<file path="config.mk">
export PLATFORM = ihp-sg13g2
export DESIGN_NAME = ieee_to_int
export DESIGN_NICKNAME = d
export VERILOG_FILES = /design/src/rtl/ieee_to_int.sv
export SDC_FILE = /design/constraint.sdc
export NUM_CORES = 1
export LEC_CHECK = 0
export ABC_AREA = 1
export BUFFER_PORTS_ARGS = -buffer_cell sg13g2_buf_2
export CAP_MARGIN = 20
export CORE_ASPECT_RATIO = 1.1
export CORE_MARGIN = 24
export CORE_UTILIZATION = 60
export CTS_BUF_LIST = sg13g2_buf_8 sg13g2_buf_16
export DETAILED_ROUTE_END_ITERATION = 10
export PLACE_DENSITY = 0.86
export SYNTH_ARGS = -nofsm -noshare
export SYNTH_HDL_FRONTEND = slang
export SYNTH_SLANG_ARGS = --single-unit
</file>
<file path="constraint.sdc">
create_clock -name clk -period 2.5 [get_ports clk]
set_clock_uncertainty 0.05 [all_clocks]
set_input_delay 0.25 -clock clk [delete_from_list [all_inputs] [get_ports clk]]
set_output_delay 0.25 -clock clk [all_outputs]
set_load 0.03 [all_outputs]
</file>
<file path="src/rtl/ieee_to_int.sv">
// IEEE-754 single-precision to Q5.5 sign/magnitude converter, aligned one bit per cycle.
// Define IEEE_TO_INT_ROUND_EN to round to nearest-even instead of truncating.
module ieee_to_int (
  input  logic        clk,
  input  logic        rst_n,
  input  logic [31:0] in_float,
  input  logic        in_valid,
  output logic        in_ready,
  output logic [4:0]  out_int,
  output logic [4:0]  out_frac,
  output logic        out_sign,
  output logic        out_ovf,
  output logic        out_unf,
  output logic        out_nan,
  output logic        out_valid,
  input  logic        out_ready
);

  typedef enum logic [1:0] {IDLE, ALIGN, DONE} state_t;

  state_t       state_q, state_d;
  logic [23:0]  acc_q, acc_d;
  logic [4:0]   cnt_q, cnt_d;
  logic [9:0]   result_q, result_d;
  logic         sign_q, sign_d;
  logic         ovf_q, ovf_d;
  logic         unf_q, unf_d;
  logic         nan_q, nan_d;
`ifdef IEEE_TO_INT_ROUND_EN
  logic         guard_q, guard_d;
  logic         sticky_q, sticky_d;
  logic [10:0]  rounded;

  // Returns {ovf, value}; a carry out of 31.31 saturates.
  function automatic logic [10:0] round_ne(input logic [9:0] v, input logic g,
                                           input logic s);
    logic [10:0] sum;
    sum = {1'b0, v} + {10'd0, g & (s | v[0])};
    if (sum[10]) round_ne = {1'b1, 10'h3FF};
    else         round_ne = {1'b0, sum[9:0]};
  endfunction
`endif

  logic [7:0]         exp_w;
  logic [22:0]        mant_w;
  logic signed [9:0]  e_s;

  assign exp_w  = in_float[30:23];
  assign mant_w = in_float[22:0];
  assign e_s    = $signed({2'b00, exp_w}) - 10'sd127;

  always_comb begin
    state_d  = state_q;
    acc_d    = acc_q;
    cnt_d    = cnt_q;
    result_d = result_q;
    sign_d   = sign_q;
    ovf_d    = ovf_q;
    unf_d    = unf_q;
    nan_d    = nan_q;
`ifdef IEEE_TO_INT_ROUND_EN
    guard_d  = guard_q;
    sticky_d = sticky_q;
    rounded  = round_ne(acc_q[9:0], guard_q, sticky_q);
`endif
    case (state_q)
      IDLE: begin
        if (in_valid) begin
          sign_d   = in_float[31];
          result_d = 10'd0;
          ovf_d    = 1'b0;
          unf_d    = 1'b0;
          nan_d    = 1'b0;
          state_d  = DONE;
          if (exp_w == 8'd0) begin
            result_d = 10'd0;
          end else if (exp_w == 8'hFF) begin
            if (mant_w != 23'd0) nan_d = 1'b1;
            else begin
              ovf_d    = 1'b1;
              result_d = 10'h3FF;
            end
          end else if (e_s > 10'sd4) begin
            ovf_d    = 1'b1;
            result_d = 10'h3FF;
          end else if (e_s < -10'sd5) begin
            unf_d = 1'b1;
          end else begin
            // cnt = 18 - E = 145 - exp, always within 14..23 here.
            acc_d   = {1'b1, mant_w};
            cnt_d   = 5'(8'd145 - exp_w);
            state_d = ALIGN;
`ifdef IEEE_TO_INT_ROUND_EN
            guard_d  = 1'b0;
            sticky_d = 1'b0;
`endif
          end
        end
      end
      ALIGN: begin
        if (cnt_q == 5'd0) begin
          state_d = DONE;
`ifdef IEEE_TO_INT_ROUND_EN
          result_d = rounded[9:0];
          ovf_d    = rounded[10];
`else
          result_d = acc_q[9:0];
`endif
        end else begin
          acc_d = acc_q >> 1;
          cnt_d = cnt_q - 5'd1;
`ifdef IEEE_TO_INT_ROUND_EN
          guard_d  = acc_q[0];
          sticky_d = sticky_q | guard_q;
`endif
        end
      end
      DONE: begin
        if (out_ready) state_d = IDLE;
      end
      default: state_d = IDLE;
    endcase
  end

  always_ff @(posedge clk or negedge rst_n) begin
    if (!rst_n) begin
      state_q  <= IDLE;
      acc_q    <= 24'd0;
      cnt_q    <= 5'd0;
      result_q <= 10'd0;
      sign_q   <= 1'b0;
      ovf_q    <= 1'b0;
      unf_q    <= 1'b0;
      nan_q    <= 1'b0;
`ifdef IEEE_TO_INT_ROUND_EN
      guard_q  <= 1'b0;
      sticky_q <= 1'b0;
`endif
    end else begin
      state_q  <= state_d;
      acc_q    <= acc_d;
      cnt_q    <= cnt_d;
      result_q <= result_d;
      sign_q   <= sign_d;
      ovf_q    <= ovf_d;
      unf_q    <= unf_d;
      nan_q    <= nan_d;
`ifdef IEEE_TO_INT_ROUND_EN
      guard_q  <= guard_d;
      sticky_q <= sticky_d;
`endif
    end
  end

  assign in_ready  = (state_q == IDLE);
  assign out_valid = (state_q == DONE);
  assign out_int   = result_q[9:5];
  assign out_frac  = result_q[4:0];
  assign out_sign  = sign_q;
  assign out_ovf   = ovf_q;
  assign out_unf   = unf_q;
  assign out_nan   = nan_q;

endmodule
</file>
==> metrics, run 1 <==
Worst EP arrival=1.58 ns; PD cells=581.0 mW/mm^2; routability cong.=0.5259; post-place instance area=between 0.005 and 0.006 sq mm; sequential element share of the synthesized area=46.16%; initial cell density of the core=between 60 and 70%; largest net degree at the start of global routing=9; Clock H-tree levels=3; cell taking the most area after synthesis=dfrbpq_1; routed len/inst=21.46 microns; Iter 0 DRT Violations=155; worst flop-to-flop path startpoint=cnt_q[0]$_DFFE_PN0P_; via density per instance=5.722; # Taps=0; first-pass GRT wire length=14120 microns; max incr delay on CP=0.22 ns; antenna violations before repair=0; total grt overflow=0; CTS tree=built; CP most frequent cell=buf_1; hold depth=2; Crit. End Element=register; Startpoint Class=register; CP Data Required Time=2.50 ns; fin crit share=63.55%; final hold vios=0; setup bufs post-CTS=0; Post-Synthesis Cells=between 300 and 400; Static Leak=0.1706 uW; Antenna Cells=0; Placeable Area=0.007708 sq mm; status=finished clean; most common cell in the synthesized netlist=nand2_1; chip width=133.1 microns; post-synthesis cell area=roughly 0.0048 sq mm; max-fanout violation count=0; Max-Cap Viols=0; post-route setup TNS=0 ns; total wire length=a little under 9000 microns; FF+latch area=0.002205 sq mm; Placed Instances=395; fillers=409; Worst-path clk slew=0.03 ns; via count=2329; largest cells by area after synthesis=dfrbpq_1, nand2_1, nand3_1; cells on worst reg2reg path=9; final net count=442; Unique masters post-synth=23; Clk Latency, worst-skew pair=approximately 0.17 ns; VDD IR max=5.263 mV; 1st-pass router iterations=4; final cell count without fillers=407; CTS Sinks=45; height of the die=141.6 microns; Max Buffers Root-to-Sink=2; vias in the first global route=2395; std cell rows=24; mean post-synth cell area=14.38 sq um; RSZ-0062 raised after global routing=no; Worst-Margin Slew=0.2261 ns; crit-path cells=nor3_2 -> nand2_2 -> o21ai_1 -> a21oi_2 -> buf_1 -> buf_1 -> buf_1 -> nand3_1 -> nand2_1; gr usage total=6.685%; worst flop-to-flop path endpoint=acc_q[10]$_DFFE_PN0P_; relative slew slack=roughly nine tenths; Finish-stage setup viols=0; Main synth FF type=dfrbpq_1; HPWL Detailed=7049 microns; Slew Limit Fails=0; class of the worst hold path=in2reg; fraction of layout cells with a size suffix above 1=18.67%; area grow syn2layout=12.61%; critical path's slowest cell=dfrbpq_1; minimum clock period=1.589 ns; reg2reg setup slack=0.91 ns; TritonCTS Buffers=9; DIE AREA=about 0.019 sq mm; CTS root buf=buf_8; post_cts resized=0; cell area after layout=0.005378 sq mm; post-synth top area share=46.16%; I/O pin cnt=52; # hold bufs at CTS=0; Fmax=~630 MHz; Commonest cells post-synth=nand2_1, dfrbpq_1, nand3_1, nor2_1, inv_1; Power Total=around 3100 uW; DRT antenna net count=0; warnings from Yosys=1; Setup Crit Path Kind=reg2reg; register bit total from synthesis=45; Multi-input gate area=~0.0021 sq mm; I/O Buffers=51; DRC violations left=0; Worst Min Path Start=in_float[31]; Synthesized Nets=368; CP max FO=8; Hold Path End=out_sign$_DFFE_PN0P_
[sequential cells by signal, indices dropped and copies added, names as in the netlist]
register and count:
acc_q 24, result_q 10, cnt_q 5, state_q 2, out_nan 1, out_ovf 1, out_sign 1, out_unf 1
[worst max path at each step]
stage / from / endpoint / slack, ns / cells after the start
5_1_grt: cnt_q[0]$_DFFE_PN0P_ / acc_q[10]$_DFFE_PN0P_ / 0.79 / 9
6_report: cnt_q[0]$_DFFE_PN0P_ / acc_q[10]$_DFFE_PN0P_ / 0.91 / 9
4_1_cts: cnt_q[0]$_DFFE_PN0P_ / acc_q[10]$_DFFE_PN0P_ / 0.93 / 9
3_5_place_dp: in_float[25] / acc_q[10]$_DFFE_PN0P_ / 0.89 / 12
3_3_place_gp: in_float[25] / acc_q[14]$_DFFE_PN0P_ / 0.98 / 12
2_1_floorplan: state_q[0]$_DFFE_PN0P_ / result_q[0]$_DFFE_PN0P_ / 1.27 / 7
[area by class of cell]
cell class	count	area share (%)
repair buffers	79	12.38
clock buffers	9	3.947
clock inverters	3	0.3036
multi-input cells	241	39.17
inverters	30	3.205
flip-flops and latches	45	40.99
[through the flow]
step	hold slack [ns]	util (%)	setup slack, ns
after floorplan	0.2145	-	1.270
after global placement	0.2260	66.81	0.9782
after detailed placement	0.2279	66.81	0.8948
after CTS	0.2134	69.77	0.9314
after global routing	0.2181	69.77	0.7928
final	0.2252	69.77	0.9113
[placed cells by master, fill, tap and decap left out, types with 9 or more instances in the layout]
| cell | count |
|---|---|
| nand3_1 | 40 |
| o21ai_1 | 14 |
| buf_1 | 28 |
| nor2_1 | 35 |
| dfrbpq_1 | 45 |
| buf_2 | 51 |
| nor2b_1 | 13 |
| nand2_1 | 81 |
| nand2_2 | 10 |
| a21oi_1 | 20 |
| buf_8 | 9 |
| inv_1 | 30 |
| mux2_1 | 10 |
[worst max-delay path: cells and delay by family, from the launching register on]
kind | cells | cell delay [ns]
buffers and inverters | 3 | 0.45
and+or+nand+nor | 4 | 0.43
AOI/OAI and AO/OA | 2 | 0.32
DFF | 1 | 0.22
[power breakdown]
group / internal [uW] / switching [uW] / total, uW
Combinational: 404 / 672 / 1080
Sequential: 1470 / 127 / 1600
Clock: 268 / 180 / 448
Total: 2150 / 979 / 3120
[logic make-up after synthesis]
logic type             count (synthesis)  share of synthesized area [%]
multiplexers                          10                          3.800
buffers and inverters                 46                          9.727
flip-flops                            45                          46.16
AO/OA/AOI/OAI                         39                          7.672
AND/OR/NAND/NOR                      192                          32.64
[routing by layer]
metal / routed length, microns / vias up / track usage [%]
Metal5: 0 / - / 0
Metal3: 3493 / 47 / 9.553
Metal1: - / 1253 / -
Metal2: 4991 / 1029 / 18.26
Metal4: 247 / 0 / 0
Note: power is estimated with default switching activity, not from simulation.
==> inputs of run 2 (changes only) <==
--- a/config.mk
+++ b/config.mk
@@ -10,10 +10,10 @@
 export CAP_MARGIN = 20
 export CORE_ASPECT_RATIO = 1.1
 export CORE_MARGIN = 24
-export CORE_UTILIZATION = 60
+export CORE_UTILIZATION = 56
 export CTS_BUF_LIST = sg13g2_buf_8 sg13g2_buf_16
 export DETAILED_ROUTE_END_ITERATION = 10
-export PLACE_DENSITY = 0.86
+export PLACE_DENSITY = 0.81
 export SYNTH_ARGS = -nofsm -noshare
 export SYNTH_HDL_FRONTEND = slang
 export SYNTH_SLANG_ARGS = --single-unit
==> constraint.sdc (replaced) <==
create_clock -name clk -period 1.7 [get_ports clk]
set_clock_uncertainty 0.05 [all_clocks]
set_input_delay 0.17 -clock clk [delete_from_list [all_inputs] [get_ports clk]]
set_output_delay 0.17 -clock clk [all_outputs]
set_load 0.03 [all_outputs]
==> run 2 against run 1 <==
Compared with the run above: final cell count did not move; clock power is 48% higher; register-to-register slack got worse by 0.72 ns; utilization fell by 2.3 points; worst hold slack got worse by 0.084 ns; sequential cell count unchanged; maximum frequency increased by 5.5%; sequential power up 47%; power rose by 47%; worst setup slack worse by 0.72 ns; critical path depth fell by 1; highest routed layer unchanged.
==> metrics, run 2 (synthesis gave the netlist of run 1 again) <==
Clk Latency, worst-skew pair=between 0.15 and 0.2 ns; cell area after layout=approximately 0.0054 sq mm; VDD IR max=5.307 mV; CTS root buf=buf_8; final hold vios=0; Static Leak=0.1876 uW; Biggest register=acc_q; Hold Path End=out_sign$_DFFE_PN0P_; post-place instance area=0.005149 sq mm; I/O Buffers=51; cells on worst reg2reg path=8; DRC violations left=0; Iter 0 DRT Violations=140; relative slew slack=90.37%; commonest non-fill, non-tap cell in the layout=nand2_1; DRT antenna net count=0; via count=2242; worst flop-to-flop path endpoint=acc_q[21]$_DFFE_PN0P_; Slew Limit Fails=0; fillers=429; Metal2 GRT Util=~16%; GRT Max-Usage Layer=Metal2; TritonCTS Buffers=9; Worst-path clk slew=about 0.03 ns; total wire length=8698 microns; vias in the first global route=2364; post-route setup TNS=0 ns; routability cong.=around 0.5; CTS tree=built; area grow syn2layout=12.61%; Metal2 wire length=4809 microns; std cell rows=24; reg2reg setup slack=between 0.15 and 0.2 ns; DIE AREA=0.01971 sq mm; Placeable Area=0.007969 sq mm; status=finished clean; CTS Sinks=45; largest registers=acc_q: 24 flops, result_q: 10 flops, cnt_q: 5 flops; # Taps=0; # hold bufs at CTS=0; Max Buffers Root-to-Sink=2; height of the die=~140 microns; Largest register FFs=24; routed len/inst=21.37 microns; Fmax=664.1 MHz; fraction of layout cells with a size suffix above 1=between 10% and 20%; fin crit share=between 80 and 90%; 1st-pass router iterations=4; HPWL Detailed=7103 microns; antenna violations before repair=0; CP max FO=8; gr usage total=6.306%; initial cell density of the core=59.93%; chip width=136.0 microns; Clock H-tree levels=3; largest net degree at the start of global routing=9; Antenna Cells=0; Worst-Margin Slew=around 0.24 ns; Crit. End Element=register; WL Metal3=3738 microns; RSZ-0062 raised after global routing=no; I/O pin cnt=52; total grt overflow=0; hold depth=2; final net count=442; grt Metal4 use=0%; class of the worst hold path=in2reg; Max-Cap Viols=0; Finish-stage setup viols=0; CP Data Required Time=~1.7 ns; minimum clock period=1.506 ns; Setup Crit Path Kind=reg2reg; Metal3 Usage GRT=roughly a tenth; Worst Min Path Start=in_float[31]; setup bufs post-CTS=0; via density per instance=5.509; commonest cells after routing, fill and taps aside=nand2_1, buf_2, dfrbpq_1, nand3_1, nor2_1; max-fanout violation count=0; post_cts resized=0; Startpoint Class=register; Worst EP arrival=about 1.5 ns; PD cells=851.7 mW/mm^2; worst flop-to-flop path startpoint=cnt_q[0]$_DFFE_PN0P_; first-pass GRT wire length=14030 microns; DR WL Metal4=149 microns
run 2: layout make-up:
| type | instances | area [sq um] | share of cell area [%] |
|---|---|---|---|
| Inverter | 30 | 172.4 | 3.205 |
| Clock buffer | 9 | 212.3 | 3.947 |
| Timing Repair Buffer | 79 | 665.9 | 12.38 |
| Clock inverter | 3 | 16.33 | 0.3036 |
| Multi-Input combinational cell | 241 | 2107 | 39.17 |
| Sequential cell | 45 | 2205 | 40.99 |
run 2: routing by layer:
layer	vias up	share of wire, %
Metal5	-	0
Metal2	965	55
Metal1	1251	-
Metal3	26	43
Metal4	0	1.7
run 2: per-stage QoR:
step / cells / utilization, % / power [uW] / worst slack (ns) / hold slack [ns]
2_1_floorplan: 332 / - / 3728 / 0.4702 / 0.2145
3_3_place_gp: 395 / 64.62 / 3883 / 0.3195 / 0.2243
3_5_place_dp: 395 / 64.62 / 3938 / 0.2011 / 0.2302
4_1_cts: 407 / 67.49 / 4612 / 0.1979 / 0.1331
5_1_grt: 407 / 67.49 / 4880 / 0.06298 / 0.1353
6_report: 407 / 67.49 / 4580 / 0.1942 / 0.1415
run 2: worst max path at each step:
stage | from | endpoint | slack [ns] | depth (start not counted)
after floorplan | state_q[0]$_DFFE_PN0P_ | result_q[0]$_DFFE_PN0P_ | 0.47 | 7
after global placement | in_float[25] | acc_q[20]$_DFFE_PN0P_ | 0.32 | 11
after detailed placement | cnt_q[0]$_DFFE_PN0P_ | acc_q[21]$_DFFE_PN0P_ | 0.20 | 8
after CTS | cnt_q[0]$_DFFE_PN0P_ | acc_q[21]$_DFFE_PN0P_ | 0.20 | 8
after global routing | cnt_q[0]$_DFFE_PN0P_ | acc_q[21]$_DFFE_PN0P_ | 0.06 | 8
final | cnt_q[0]$_DFFE_PN0P_ | acc_q[21]$_DFFE_PN0P_ | 0.19 | 8
run 2: worst max-delay path, stage by stage (launching register included):
cell and delay (ns):
dfrbpq_1 0.22, nor3_2 0.16, nand2_2 0.09, o21ai_1 0.18, a21oi_2 0.20, buf_1 0.18
buf_1 0.17, nand3_1 0.08, nand2_1 0.06
run 2: power breakdown:
| group | internal (uW) | switching (uW) | total (uW) |
|---|---|---|---|
| logic | 591 | 978 | 1570 |
| registers | 2170 | 184 | 2350 |
| clock network | 394 | 267 | 661 |
| total | 3150 | 1430 | 4580 |
==> inputs of run 3 (changes only) <==
--- a/config.mk
+++ b/config.mk
@@ -14,6 +14,8 @@
 export CTS_BUF_LIST = sg13g2_buf_8 sg13g2_buf_16
 export DETAILED_ROUTE_END_ITERATION = 10
 export PLACE_DENSITY = 0.81
+export SETUP_SLACK_MARGIN = 0.4
+export SLEW_MARGIN = 30
 export SYNTH_ARGS = -nofsm -noshare
 export SYNTH_HDL_FRONTEND = slang
 export SYNTH_SLANG_ARGS = --single-unit
==> constraint.sdc (replaced) <==
create_clock -name clk -period 1.4 [get_ports clk]
set_clock_uncertainty 0.05 [all_clocks]
set_input_delay 0.14 -clock clk [delete_from_list [all_inputs] [get_ports clk]]
set_output_delay 0.14 -clock clk [all_outputs]
set_load 0.03 [all_outputs]
==> run 3 against run 2 <==
Compared with the run above: die area unchanged; register-to-register slack better by 0.04 ns; worst setup slack improved by 0.039 ns; non-clock buffer count grew 36; sequential power is 24% higher; global-route usage is 0.95 points higher; maximum frequency increased by 29%; highest routed layer unchanged; critical path type unchanged; clock-buffer cell count did not move; routed wire length rose by 25%; via count rose by 13%; first-iteration DRC count is 51% higher.
==> metrics, run 3 (synthesis gave the netlist of run 1 again) <==
status=finished clean; routed len/inst=24.32 microns; Biggest register=acc_q; cells on worst reg2reg path=10; crit path from=state_q[1]$_DFFE_PN0P_; Iter 0 DRT Violations=211; # hold bufs at CTS=0; Crit. End Element=register; via density per instance=5.671; area grow syn2layout=31.38%; DIE AREA=slightly below 0.02 sq mm; I/O Buffers=51; VDD IR max=roughly 13 mV; CTS root buf=buf_8; CP max FO=5; commonest cells after routing, fill and taps aside=buf_2, nand2_2, nand2_1, nand3_1, dfrbpq_1; crit-path cells=inv_4 -> nand2_2 -> inv_4 -> o21ai_1 -> a21oi_2 -> nand2_2 -> buf_8 -> buf_16 -> nand2_1 -> nand2_1; commonest non-fill, non-tap cell in the layout=buf_2; Placeable Area=0.007969 sq mm; GRT Max-Usage Layer=Metal2; Fmax=856.7 MHz; Metal2 GRT Util=18.70%; gr usage total=under 10%; std cell rows=24; antenna violations before repair=0; Antenna Cells=0; Worst EP arrival=1.17 ns; Clk Latency, worst-skew pair=0.17 ns; worst flop-to-flop path endpoint=cnt_q[2]$_DFFE_PN0P_; # Taps=0; fin crit share=83.37%; chip width=approximately 140 microns; height of the die=between 100 and 150 microns; post-route setup TNS=0 ns; relative slew slack=90.62%; Worst-path clk slew=0.03 ns; reg2reg setup slack=0.23 ns; total grt overflow=0; class of the worst hold path=in2reg; grt Metal4 use=less than 1%; minimum clock period=1.167 ns; max incr delay on CP=~0.21 ns; DR WL Metal4=538 microns; vias in the first global route=2634; Slew Limit Fails=0; I/O pin cnt=52; worst flop-to-flop path startpoint=state_q[1]$_DFFE_PN0P_; 1st-pass router iterations=4; max-fanout violation count=0; Largest register FFs=24; total wire length=10870 microns; RSZ-0062 raised after global routing=yes; Clock H-tree levels=3; Hold Slack=0.1108 ns; Metal3 Usage GRT=10.63%; WL Metal3=4206 microns; largest registers=acc_q: 24 flops, result_q: 10 flops, cnt_q: 5 flops; HPWL Detailed=roughly 7500 microns; Finish-stage setup viols=0; Startpoint Class=register; DRC violations left=0; TritonCTS Buffers=9; Max-Cap Viols=0; initial cell density of the core=59.93%; via count=2535; Worst-Margin Slew=0.2352 ns; CP Data Required Time=1.40 ns; Max Buffers Root-to-Sink=2; largest net degree at the start of global routing=9; CTS tree=built; fraction of layout cells with a size suffix above 1=38.26%; critical path's slowest cell=dfrbpq_2; final net count=478; Metal2 wire length=6126 microns; PD cells=between 1000 and 1500 mW/mm^2; Worst Setup EP=cnt_q[2]$_DFFE_PN0P_; CTS Sinks=45; final hold vios=0; routability cong.=0.4943; first-pass GRT wire length=16150 microns; DRT antenna net count=0; Static Leak=0.1604 uW; Setup Crit Path Kind=reg2reg
run 3: repair_timing:
action                                  CTS  global route
gates cloned                              0             0
endpoints found under the setup margin   41            41
endpoints found under the hold margin     0             0
pin swaps                                13            10
gates resized for setup                  61            51
setup buffers                            23             9
run 3: worst min-delay path by stage:
stage                          from                   end  slack [ns]  cells past startpoint
5_1_grt                in_float[31]  out_sign$_DFFE_PN0P_         0.1                      2
3_5_place_dp    out_unf$_DFFE_PN0P_   out_unf$_DFFE_PN0P_        0.23                      2
3_3_place_gp   acc_q[2]$_DFFE_PN0P_  acc_q[2]$_DFFE_PN0P_        0.23                      2
6_report               in_float[31]  out_sign$_DFFE_PN0P_        0.11                      2
4_1_cts                in_float[31]  out_sign$_DFFE_PN0P_         0.1                      2
2_1_floorplan                 rst_n  acc_q[0]$_DFFE_PN0P_        0.19                      0
run 3: through the flow:
step	cells	total power (uW)	util (%)	setup slack, ns	instance area [sq um]
finish	447	6893	78.73	0.2328	6274
global route	447	7261	78.73	0.1291	6274
CTS	438	6449	74.80	0.2928	5960
detailed placement	399	4873	65.30	0.04659	5204
global placement	399	4787	65.30	0.08274	5204
floorplan	332	4555	-	0.3065	4799
run 3: power breakdown:
part	switching, uW	total (uW)	internal, uW
clock	341	829	488
sequential	269	2910	2640
combinational	1610	3150	1540
total	2220	6890	4670
run 3: area by class of cell:
cell class | count | area, sq um
Fill cell | 327 | 1695
Sequential cell | 45 | 2214
Clock inverter | 7 | 38.10
Timing Repair Buffer | 115 | 1279
Clock buffer | 9 | 212.3
Multi-Input combinational cell | 241 | 2344
Inverter | 30 | 186.9
run 3: worst max-delay path: cells and delay by family, from the launching register on:
kind | cells | cell delay (ns)
buffers and inverters | 4 | 0.28
DFF | 1 | 0.21
and+or+nand+nor | 4 | 0.31
AOI/OAI and AO/OA | 2 | 0.20
run 3: layer usage:
metal | vias to the layer above | share of wire [%]
Metal1 | 1328 | -
Metal2 | 1133 | 56
Metal3 | 74 | 39
Metal4 | 0 | 4.9
Metal5 | - | 0
